### src/rtl/keypad_minute_entry.sv
// Debounces keypad scanner codes and runs a '*'-digits-'#' entry FSM.
// On commit it issues a one-cycle load of the clamped minute value.
// Define ENTRY_TIMEOUT_EN to abandon an idle entry after TIMEOUT_CYCLES.
module keypad_minute_entry #(
    parameter logic [15:0] DEBOUNCE_CYCLES = 16'd4000,
    parameter logic [6:0]  MAX_MINUTE      = 7'd99,
    parameter logic [23:0] TIMEOUT_CYCLES  = 24'd12_000_000
) (
    input  logic       clk,
    input  logic       rst,
    input  logic [3:0] key,
    output logic       load,
    output logic [6:0] load_minute,
    output logic       entry_active,
    output logic [7:0] entry_bcd,
    output logic [1:0] digit_count
);

    localparam logic [1:0] ST_IDLE   = 2'd0;
    localparam logic [1:0] ST_ENTRY  = 2'd1;
    localparam logic [1:0] ST_COMMIT = 2'd2;

    localparam logic [3:0] KEY_STAR = 4'd10;
    localparam logic [3:0] KEY_HASH = 4'd11;
    localparam logic [3:0] KEY_NONE = 4'hF;

    logic [3:0]  cand_q, cand_d;
    logic [15:0] cnt_q, cnt_d;
    logic [3:0]  stable_q, stable_d;
    logic        armed_q, armed_d;
    logic        settled;
    logic        press;

    logic [1:0]  state_q, state_d;
    logic [7:0]  bcd_q, bcd_d;
    logic [1:0]  count_q, count_d;
    logic [6:0]  minute_q, minute_d;
    logic [6:0]  raw_minute;

`ifdef ENTRY_TIMEOUT_EN
    logic [23:0] tmo_q, tmo_d;
    logic        expired;
    assign expired = (state_q == ST_ENTRY) && (tmo_q == TIMEOUT_CYCLES - 24'd1);
`endif

    assign settled = (cnt_q == DEBOUNCE_CYCLES - 16'd1);

    // NOTE: every always_comb output gets a default first so no path infers a latch.
    always_comb begin
        cand_d   = cand_q;
        cnt_d    = cnt_q;
        stable_d = stable_q;
        armed_d  = armed_q;
        press    = 1'b0;
        if (key != cand_q) begin
            cand_d = key;
            cnt_d  = 16'd0;
        end else if (!settled) begin
            cnt_d = cnt_q + 16'd1;
        end
        // Only a transition of the stable code can fire or re-arm; 12-14 do neither.
        if (settled && (cand_q != stable_q)) begin
            stable_d = cand_q;
            if (cand_q == KEY_NONE) begin
                armed_d = 1'b1;
            end else if ((cand_q <= KEY_HASH) && armed_q) begin
                press   = 1'b1;
                armed_d = 1'b0;
            end
        end
    end

    assign raw_minute = 7'({3'b000, bcd_q[7:4]} * 7'd10) + {3'b000, bcd_q[3:0]};

    always_comb begin
        state_d  = state_q;
        bcd_d    = bcd_q;
        count_d  = count_q;
        minute_d = minute_q;
        case (state_q)
            ST_IDLE: begin
                if (press && (cand_q == KEY_STAR)) begin
                    state_d = ST_ENTRY;
                    bcd_d   = 8'h00;
                    count_d = 2'd0;
                end
            end
            ST_ENTRY: begin
                if (press) begin
                    if (cand_q <= 4'd9) begin
                        bcd_d = {bcd_q[3:0], cand_q};
                        if (count_q != 2'd2) count_d = count_q + 2'd1;
                    end else if (cand_q == KEY_STAR) begin
                        bcd_d   = 8'h00;
                        count_d = 2'd0;
                    end else if (count_q == 2'd0) begin
                        state_d = ST_IDLE;
                    end else begin
                        state_d  = ST_COMMIT;
                        minute_d = (raw_minute > MAX_MINUTE) ? MAX_MINUTE : raw_minute;
                    end
                end
`ifdef ENTRY_TIMEOUT_EN
                else if (expired) begin
                    state_d = ST_IDLE;
                    bcd_d   = 8'h00;
                    count_d = 2'd0;
                end
`endif
            end
            ST_COMMIT: state_d = ST_IDLE;
            default:   state_d = ST_IDLE;
        endcase
    end

`ifdef ENTRY_TIMEOUT_EN
    always_comb begin
        tmo_d = 24'd0;
        if ((state_q == ST_ENTRY) && !press && !expired) tmo_d = tmo_q + 24'd1;
    end
`endif

    // NOTE: sequential state uses non-blocking assignments only, so all registers update together.
    always_ff @(posedge clk) begin
        if (rst) begin
            cand_q   <= KEY_NONE;
            cnt_q    <= 16'd0;
            stable_q <= KEY_NONE;
            armed_q  <= 1'b1;
            state_q  <= ST_IDLE;
            bcd_q    <= 8'h00;
            count_q  <= 2'd0;
            minute_q <= 7'd0;
        end else begin
            cand_q   <= cand_d;
            cnt_q    <= cnt_d;
            stable_q <= stable_d;
            armed_q  <= armed_d;
            state_q  <= state_d;
            bcd_q    <= bcd_d;
            count_q  <= count_d;
            minute_q <= minute_d;
        end
    end

`ifdef ENTRY_TIMEOUT_EN
    always_ff @(posedge clk) begin
        if (rst) tmo_q <= 24'd0;
        else     tmo_q <= tmo_d;
    end
`endif

    assign load         = (state_q == ST_COMMIT);
    assign load_minute  = minute_q;
    assign entry_active = (state_q == ST_ENTRY);
    assign entry_bcd    = bcd_q;
    assign digit_count  = count_q;

endmodule

### config.mk
export PLATFORM = asap7
export DESIGN_NAME = keypad_minute_entry
export DESIGN_NICKNAME = d
export VERILOG_FILES = /design/src/rtl/keypad_minute_entry.sv
export SDC_FILE = /design/constraint.sdc
export NUM_CORES = 1
export LEC_CHECK = 0
export ABC_AREA = 1
export ABC_CLOCK_PERIOD_IN_PS = 610
export BUFFER_PORTS_ARGS = -buffer_cell BUFx2_ASAP7_75t_R
export CELL_PAD_IN_SITES_DETAIL_PLACEMENT = 2
export CELL_PAD_IN_SITES_GLOBAL_PLACEMENT = 2
export CORE_UTILIZATION = 42
export CORNER = WC
export DETAILED_ROUTE_END_ITERATION = 7
export MAX_ROUTING_LAYER = M5
export PLACE_DENSITY = 0.84
export SYNTH_ARGS = -nofsm -noshare
export SYNTH_HDL_FRONTEND = slang
export SYNTH_SLANG_ARGS = --single-unit
### constraint.sdc
# times in ps, capacitances in fF
create_clock -name clk -period 610 [get_ports clk]
set_input_delay 30.5 -clock clk [delete_from_list [all_inputs] [get_ports clk]]
set_output_delay 30.5 -clock clk [all_outputs]
set_load 5 [all_outputs]
==> metrics.md, run 1 <==
| Metric | Value |
|---|---|
| Outcome | `finished, final reports clean` |
| First-pass GRT wire length | `1180 um` |
| DRC Markers | `0` |
| Clock Latency Late Sink | `roughly 90 ps` |
| Clock root buffer | `BUFx2` |
| Worst reg-to-reg path cell count | `8` |
| Critical path launch point | `entry_bcd[4]` |
| Post-synth net total | `309` |
| Final nets | `344` |
| Core area | `89.8 sq um` |
| RePlAce Congestion | `roughly 0.53` |
| Yosys warns | `1` |
| Post-Route Setup TNS | `0 ps` |
| Fraction of layout cells with a size suffix above 1 | `38.3%` |
| Starting Density | `about 43%` |
| Reg-to-reg endpoint | `load_minute[1]` |
| Critical path class | `flip-flop to flip-flop` |
| Worst Path Required | `slightly below 700 ps` |
| Final Setup Violations | `0` |
| Setup crit end kind | `flip-flop` |
| Worst Path Max Fanout | `6` |
| Die height | `11.5 um` |
| Hold buffers post-CTS | `8` |
| Crit path max-delay cell type | `DFFHQNx1` |
| Worst R2R Setup Slack | `129 ps` |
| Die extent in x | `11.5 um` |
| Top post-synthesis cells by count | `DFFHQNx1 (44), INVx1 (38), NOR2x1 (33)` |
| Seq/Total Area, Yosys | `~34%` |
| Fin crit share | `about four fifths` |
| 1st-iter DRT viols | `30` |
| Hold Path Sink | `cnt_q[11]` |
| Hold Path Class | `input pin to flip-flop` |
| Hold Vio Cnt, Final | `0` |
| M2 WL | `294 um` |
| Highest clock rate | `2.08 GHz` |
| Post-CTS resize count | `0` |
| Port bufs | `24` |
| Most frequent cell after synthesis | `DFFHQNx1` |
| # clock sinks | `44` |
| Post-DR wirelength/cell | `1.69 um` |
| Die ar. | `about 130 sq um` |
| Clk buf depth | `2` |
| PwrDens | `about 2900 mW/mm^2` |
| #FFs+latches synth | `44` |
| FF-to-FF Start | `entry_bcd[4]` |
| Max-slew headroom | `55.8%` |
| Post-layout min period | `481 ps` |
| Synthesis-to-layout area growth | `13.1%` |
| Peak supply drop | `0.00104 V` |
| Synth cell types | `37` |
| WL M4 | `22 um` |
| Critical path buffers and inverters | `1` |
| Non-filler instance count after layout | `around 400` |
| Post-Syn Area | `38.3 sq um` |
| Worst Hold Depth | `3` |
| GRT Util Overall | `8.76%` |
| Slew @ Worst Pin | `141 ps` |
| Synth Flop Type | `DFFHQNx1` |
| Delay-heaviest family, CP | `adder cells` |
| CTS buffer count | `5` |
| Vias per cell | `about 5.9` |
| Mapped Cells | `301` |
| Post-CTS Setup Repair Bufs | `0` |
| Static leakage | `562 nW` |
| Area contributors post-synth | `DFFHQNx1 (34%), NOR2x1 (7.5%), NAND2x1 (7.1%)` |
| Largest stage delay on the critical path | `122 ps` |
| Asr flop ratio synth | `0%` |
| CP Cell Sequence | `NOR2x1, FAx1, FAx1, INVx1, NAND2x1, NOR2x1, NOR3x1, OA21x2` |
| Worst path arrival time | `546 ps` |
| Largest net degree at the start of global routing | `22` |
| Via count | `2382` |
| Final max-slew violation count | `0` |
| Final ANT Viol Nets | `0` |
| Number of max-cap violations | `0` |
| Pre-antenna DRT Iters | `2` |
| Hold Path Origin | `rst` |
| Clk slew on worst S/H paths | `71 ps` |
| Clock skew | `10.7 ps` |
| Row count | `35` |
| Setup crit start kind | `flip-flop` |
| Routed WL | `approximately 700 um` |
| Placed Cells | `391` |
| Global route overflow | `0` |
| CTS tree | `done` |
| Vias in the first global route | `2576` |
| DP Wirelength | `537 um` |
| CTS H-tree depth | `2` |
| Syn Area/Cell | `0.127 sq um` |
| I/O pin count | `25` |
| Unrepaired setup endpoints after global routing | `false` |
| Area leader, netlist | `DFFHQNx1` |
| N_diodes | `0` |
| Synth top area share | `about a third` |
| M3 WL | `around 360 um` |
-- kinds of logic after synthesis --
family | after synthesis | synth area share [%]
buf+inv | 52 | 7.35
xor+xnor | 15 | 6.36
flops | 44 | 33.5
simple gates | 127 | 34.9
fa+ha+maj | 2 | 1.07
compound gates | 61 | 16.8
-- registers in the layout (all words and copies together) (netlist names) --
name / flops
load_minute: 7
stable_q: 4
armed_q: 1
cnt_q: 16
state_q: 2
entry_bcd: 8
digit_count: 2
cand_q: 4
-- worst max path at each step --
stage / end / slack [ps] / depth (start not counted)
after floorplan: load_minute[0] / 145 / 8
after detailed placement: load_minute[0] / 142 / 8
final: load_minute[1] / 129 / 8
after global placement: load_minute[0] / 156 / 8
after CTS: load_minute[1] / 124 / 8
after global routing: load_minute[1] / 97 / 8
-- worst min-delay path: stages --
cell and delay (ps):
BUFx2 20, OR5x1 58, AOI21x1 24
-- metal layers --
metal	vias up	track usage [%]	share of wire [%]
M7	-	-	0
M6	0	-	0
M3	40	14.7	52
M1	1007	-	-
M4	18	1.81	3.2
M5	0	1.45	1.9
M2	1317	14.4	43
-- area by class of cell --
cell class | count | area [sq um]
timing repair buffer | 33 | 2.41
clock inverter | 1 | 0.0729
inverter | 47 | 2.32
tap | 70 | 2.04
sequential | 44 | 12.8
fill | 610 | 46.5
clock buffer | 7 | 1.01
multi-input combinational | 205 | 22.6
-- power breakdown --
group	internal [W]	total (W)	switching, W	leakage, nW
registers	0.0000670	0.0000680	0.000000893	117
clock network	0.0000255	0.0000494	0.0000239	19.9
logic	0.00000323	0.00000732	0.00000367	424
total	0.0000957	0.000125	0.0000284	562
-- cells in the final DEF (no fill, tap or decap), types with 3 or more instances in the layout --
master,synthesis,routed
AND2x2,9,9
AND3x1,11,11
AO21x1,13,13
AOI21x1,10,10
BUFx2,2,38
DFFHQNx1,44,44
INVx1,38,38
INVx2,5,5
INVx4,3,3
NAND2x1,31,31
NAND2x2,9,9
NAND3x1,3,3
NOR2x1,33,33
NOR2x2,9,9
NOR3x1,4,4
OA21x2,24,24
OAI21x1,9,9
OR2x2,6,6
OR3x1,5,5
XNOR2x2,7,7
XOR2x2,6,6
-- metrics by stage --
stage          instance area, sq um  hold slack (ps)   power, W  utilization, %  worst slack [ps]
6_report                       43.3             12.9   0.000125            48.2               129
5_1_grt                        43.3             11.4   0.000127            48.2              96.6
4_1_cts                        43.3             12.3   0.000125            48.2               124
3_5_place_dp                   41.6             77.6  0.0000775            46.4               142
3_3_place_gp                   41.6             76.9  0.0000774            46.4               156
2_1_floorplan                  38.3             47.5  0.0000765               -               145
(Power assumes the default switching activity.)
==> run 2: changes to the inputs <==
- ABC_CLOCK_PERIOD_IN_PS: 610 -> 389
- CORE_UTILIZATION: 42 -> 36
- PLACE_DENSITY: 0.84 -> 0.76
- clock period: 610 -> 389 ps (I/O delays scaled with it)
==> metrics.md, run 2 (same netlist as run 1, synthesis figures left out) <==
| Metric | Value |
|---|---|
| Fraction of layout cells with a size suffix above 1 | `a little over half` |
| PwrDens | `~3400 mW/mm^2` |
| Post-route cell area | `52.0 sq um` |
| Top Layer Used | `M5` |
| Max FFs per register | `16` |
| DP Wirelength | `643 um` |
| Post-Route Setup TNS | `-862 ps` |
| Largest stage delay on the critical path | `107 ps` |
| Clock skew | `approximately 13 ps` |
| GRT Util Overall | `9.91%` |
| Fin crit share | `119%` |
| Setup crit start kind | `flip-flop` |
| Number of max-cap violations | `0` |
| Fill cells | `about 680` |
| Placed Area | `46.9 sq um` |
| Final max-slew violation count | `0` |
| Setup crit end kind | `flip-flop` |
| Critical path class | `flip-flop to flip-flop` |
| Hold Path Class | `input pin to flip-flop` |
| Routed WL | `1010 um` |
| Row count | `37` |
| Final ANT Viol Nets | `0` |
| Crit path max-delay cell type | `DFFHQNx1` |
| Synthesis-to-layout area growth | `35.9%` |
| Vias in the first global route | `just over 3000` |
| Global route overflow | `0` |
| Static leakage | `773 nW` |
| Pre-antenna DRT Iters | `3` |
| RePlAce Congestion | `0.550` |
| M3 WL | `565 um` |
| Highest clock rate | `2.17 GHz` |
| Die height | `approximately 12 um` |
| Die ar. | `152 sq um` |
| Post-DR wirelength/cell | `2.00 um` |
| Clock root buffer | `BUFx2` |
| Post-layout min period | `~460 ps` |
| N_diodes | `0` |
| Starting Density | `between 30% and 40%` |
| Worst Path Required | `453 ps` |
| Power consumption | `0.000179 W` |
| CP Cell Sequence | `NOR2x1, FAx1, FAx1, INVx1, NAND2x1, NOR2x1, NOR3x1, OA21x2` |
| Core area | `102 sq um` |
| Most frequent cells in the layout | `BUFx2 (100), DFFHQNx1 (44), INVx1 (34), NOR2x1 (32), NAND2x1 (28)` |
| First-pass GRT wire length | `1480 um` |
| Clock Latency Late Sink | `89 ps` |
| Area occupied by multi-input gates | `23.8 sq um` |
| I/O pin count | `25` |
| Peak supply drop | `0.00126 V` |
| WL M4 | `between 30 and 40 um` |
| Commonest non-fill, non-tap cell in the layout | `BUFx2` |
| Slew @ Worst Pin | `115 ps` |
| Clk buf depth | `2` |
| Via count | `2880` |
| Hold Vio Cnt, Final | `0` |
| M2 WL | `388 um` |
| Worst path arrival time | `526 ps` |
| Largest net degree at the start of global routing | `15` |
| CTS buffer count | `5` |
| 1st-iter DRT viols | `29` |
| Most flops, register | `cnt_q` |
| Fin worst setup slack | `-72.1 ps` |
| DRC Markers | `0` |
| Final Setup Violations | `35` |
| Register Area | `12.8 sq um` |
| Clk slew on worst S/H paths | `72 ps` |
| Outcome | `finished, violations left` |
| CTS tree | `done` |
| Port bufs | `24` |
| Vias per cell | `between 5 and 6` |
| Final nets | `437` |
| Max-slew headroom | `64.1%` |
| Unrepaired setup endpoints after global routing | `true` |
| # clock sinks | `44` |
| Die extent in x | `12.3 um` |
| CTS H-tree depth | `2` |
| Failing checks | `setup timing` |
| Worst Path Max Fanout | `3` |
## run 2: cell types whose count changed in the layout (fill, tap and decap cells not counted), moves of 2 or more
cell	delta
BUFx2	+62
BUFx3	+17
BUFx6f	+11
INVx1	-4
INVx3	+3
NAND2x1	-3
NAND2x2	+3
AND3x1	-2
INVx5	+2
NOR3x2	+2
## run 2: routing by layer
metal	track usage, %	vias up
M1	-	1197
M7	-	-
M6	-	0
M2	15.6	1604
M3	17.6	61
M4	1.57	18
M5	1.62	0
## run 2: final timing paths
| path | start | to | slack [ps] | depth (start not counted) |
|---|---|---|---|---|
| max reg2reg | entry_bcd[4] | load_minute[0] | -72 | 8 |
| min reg2reg | load_minute[3] | load_minute[3] | 102 | 3 |
| max | entry_bcd[4] | load_minute[0] | -72 | 8 |
| min | rst | entry_bcd[6] | 4 | 4 |
## run 2: worst max-delay path: cells and delay by family (launching register included)
family	cells	cell delay [ps]
adder cells (fa/ha/maj)	2	145
AND/OR/NAND/NOR	4	117
buffers and inverters	1	31
AO/OA/AOI/OAI	1	35
flip-flops	1	107
## run 2: cell type report
type                            count  share of cell area [%]
Multi-Input combinational cell    207                    45.7
Sequential cell                    44                    24.7
Timing Repair Buffer              123                    19.3
Inverter                           47                    4.77
Tap cell                           74                    4.15
Clock buffer                        6                   0.925
Clock inverter                      2                   0.336
Timing Repair inverter              1                   0.196
## run 2: where the power goes
group | leakage (nW) | internal [W] | total (W) | switching, W
combinational | 646 | 0.00000894 | 0.0000183 | 0.00000874
sequential | 117 | 0.000105 | 0.000106 | 0.000000649
clock | 9.43 | 0.0000164 | 0.0000545 | 0.0000381
## run 2: timing repair
action | 4_1_cts | 5_1_grt
pin swaps | 34 | 34
resized for setup | 22 | 16
hold buffers | 11 | 0
gates cloned | 3 | 0
endpoints found under the setup margin | 35 | 40
hold endpoints to repair | 11 | 0
setup buffers | 12 | 10
## run 2: through the flow
stage | instances | setup WS [ps] | hold slack (ps) | utilization (%)
2_1_floorplan | 301 | -51.9 | 36.4 | -
3_3_place_gp | 462 | -25.8 | 65.6 | 45.7
3_5_place_dp | 462 | -43.5 | 66.5 | 45.7
4_1_cts | 496 | -54.8 | 1.61 | 49.6
5_1_grt | 504 | -99.1 | 2.83 | 50.7
6_report | 504 | -72.1 | 3.75 | 50.7
==> run 3: changes to the inputs <==
--- a/config.mk
+++ b/config.mk
@@ -17,2 +17,3 @@
 export PLACE_DENSITY = 0.76
+export SLEW_MARGIN = 25
 export SYNTH_ARGS = -nofsm -noshare
==> constraint.sdc (replaced) <==
# times in ps, capacitances in fF
create_clock -name clk -period 389 [get_ports clk]
set_input_delay 116.7 -clock clk [delete_from_list [all_inputs] [get_ports clk]]
set_output_delay 116.7 -clock clk [all_outputs]
set_load 5 [all_outputs]
==> metrics.md, run 3 (same netlist as run 1, synthesis figures left out) <==
| Metric | Value |
|---|---|
| Placed Cells | `462` |
| Largest net degree at the start of global routing | `19` |
| Top Layer Used | `M5` |
| Setup crit start kind | `flip-flop` |
| Fin worst setup slack | `-68.8 ps` |
| Failing checks | `setup timing` |
| Clock Latency Late Sink | `89 ps` |
| Final nets | `451` |
| Routed WL | `1170 um` |
| Post-layout min period | `458 ps` |
| WL M4 | `47 um` |
| Row count | `37` |
| M2 WL | `447 um` |
| 1st-iter DRT viols | `31` |
| DRC Markers | `0` |
| Most frequent cells in the layout | `BUFx2 (89), DFFHQNx1 (44), BUFx3 (34), NOR2x1 (31), NAND2x1 (28)` |
| Final Setup Violations | `42` |
| Number of max-cap violations | `0` |
| Hold Path Class | `input pin to flip-flop` |
| Unrepaired setup endpoints after global routing | `true` |
| Worst Path Required | `451 ps` |
| Core area | `102 sq um` |
| Max-slew headroom | `approximately 58%` |
| RePlAce Congestion | `0.544` |
| Highest clock rate | `approximately 2.2 GHz` |
| PwrDens | `3130 mW/mm^2` |
| Die extent in x | `between 10 and 15 um` |
| Hold buffers post-CTS | `0` |
| Static leakage | `875 nW` |
| Clock skew | `13.9 ps` |
| Clock root buffer | `BUFx2` |
| CTS H-tree depth | `2` |
| First-pass GRT wire length | `1540 um` |
| Hold Vio Cnt, Final | `0` |
| Worst Path Max Fanout | `4` |
| Clk slew on worst S/H paths | `65 ps` |
| I/O pin count | `25` |
| N_diodes | `0` |
| CTS buffer count | `5` |
| Post-DR wirelength/cell | `2.26 um` |
| Outcome | `finished, violations left` |
| Die height | `roughly 12 um` |
| Via count | `3055` |
| Vias in the first global route | `3093` |
| CTS tree | `done` |
| Setup crit end kind | `flip-flop` |
| Worst path arrival time | `slightly above 500 ps` |
| Peak supply drop | `approximately 0.0015 V` |
| Critical path class | `flip-flop to flip-flop` |
| Synthesis-to-layout area growth | `41.2%` |
| Port bufs | `24` |
| Pre-antenna DRT Iters | `4` |
| Starting Density | `between 30 and 40%` |
| DP Wirelength | `about 640 um` |
| Die ar. | `around 150 sq um` |
| Non-filler instance count after layout | `516` |
| Commonest non-fill, non-tap cell in the layout | `BUFx2` |
| Fin crit share | `118%` |
| Final ANT Viol Nets | `0` |
| # clock sinks | `44` |
| Fraction of layout cells with a size suffix above 1 | `58.4%` |
| Slew @ Worst Pin | `135 ps` |
| Clk buf depth | `2` |
| M3 WL | `641 um` |
| Power consumption | `about 0.00017 W` |
| Vias per cell | `5.92` |
| Global route overflow | `0` |
| Final max-slew violation count | `0` |
| GRT Util Overall | `approximately a tenth` |
| Max FFs per register | `16` |
| Most flops, register | `cnt_q` |
## run 3: cell count changes in the layout (fill, tap and decap cells not counted), sizes merged
cell	delta
BUF	+13
INV	-1
## run 3: power breakdown
| part | internal [W] | switching (W) | total [W] |
|---|---|---|---|
| clock network | 0.0000113 | 0.0000346 | 0.0000459 |
| registers | 0.000105 | 0.000000616 | 0.000106 |
| logic | 0.00000791 | 0.00000899 | 0.0000177 |
## run 3: final timing paths
kind	start	endpoint	slack [ps]	cells after the start
worst max register to register	entry_bcd[4]	load_minute[1]	-69	8
worst min-delay path	key[2]	cand_q[2]	62	2
worst min register to register	load_minute[3]	load_minute[3]	103	3
worst max-delay path	entry_bcd[4]	load_minute[1]	-69	8
## run 3: layer usage
layer,vias up,GRT usage [%]
M1,1221,-
M2,1720,16.1
M3,88,19.0
M4,26,1.97
M5,0,1.73
M6,0,-
M7,-,-
## run 3: final cells by class
type                    instances  area [sq um]
clock buffers                   5         0.365
clock inverters                 1        0.0729
fillers                       700          48.4
inverters                      47          2.71
multi-input cells             207          23.8
flip-flops and latches         44          12.8
well taps                      74          2.16
repair buffers                137          12.0
repair inverters                1         0.102
## run 3: timing repair
action                     CTS  global route
pin swaps                   28            39
setup buffers               26            24
gates resized for setup     58            44
setup endpoints to repair   47            51
gates cloned                 3             0
## run 3: worst max-delay path, stage by stage, from the launching register on
cell	delay [ps]
DFFHQNx1	103
NOR2x1	39
FAx1	55
FAx1	51
NAND2x1	53
OAI21x1	34
BUFx3	37
NOR3x1	23
OA21x2	37
## run 3: through the flow
| step | hold WS (ps) | cell area, sq um | util, % | TNS, ps | worst slack [ps] |
|---|---|---|---|---|---|
| after floorplan | 86.3 | 38.3 | - | -250 | -51.9 |
| after global placement | 103 | 46.8 | 45.7 | -421 | -25.6 |
| after detailed placement | 106 | 46.8 | 45.7 | -668 | -41.1 |
| after CTS | 60.1 | 51.4 | 50.1 | -609 | -46.9 |
| after global routing | 52.7 | 54.0 | 52.7 | -1745 | -97.1 |
| final | 62.1 | 54.0 | 52.7 | -1108 | -68.8 |
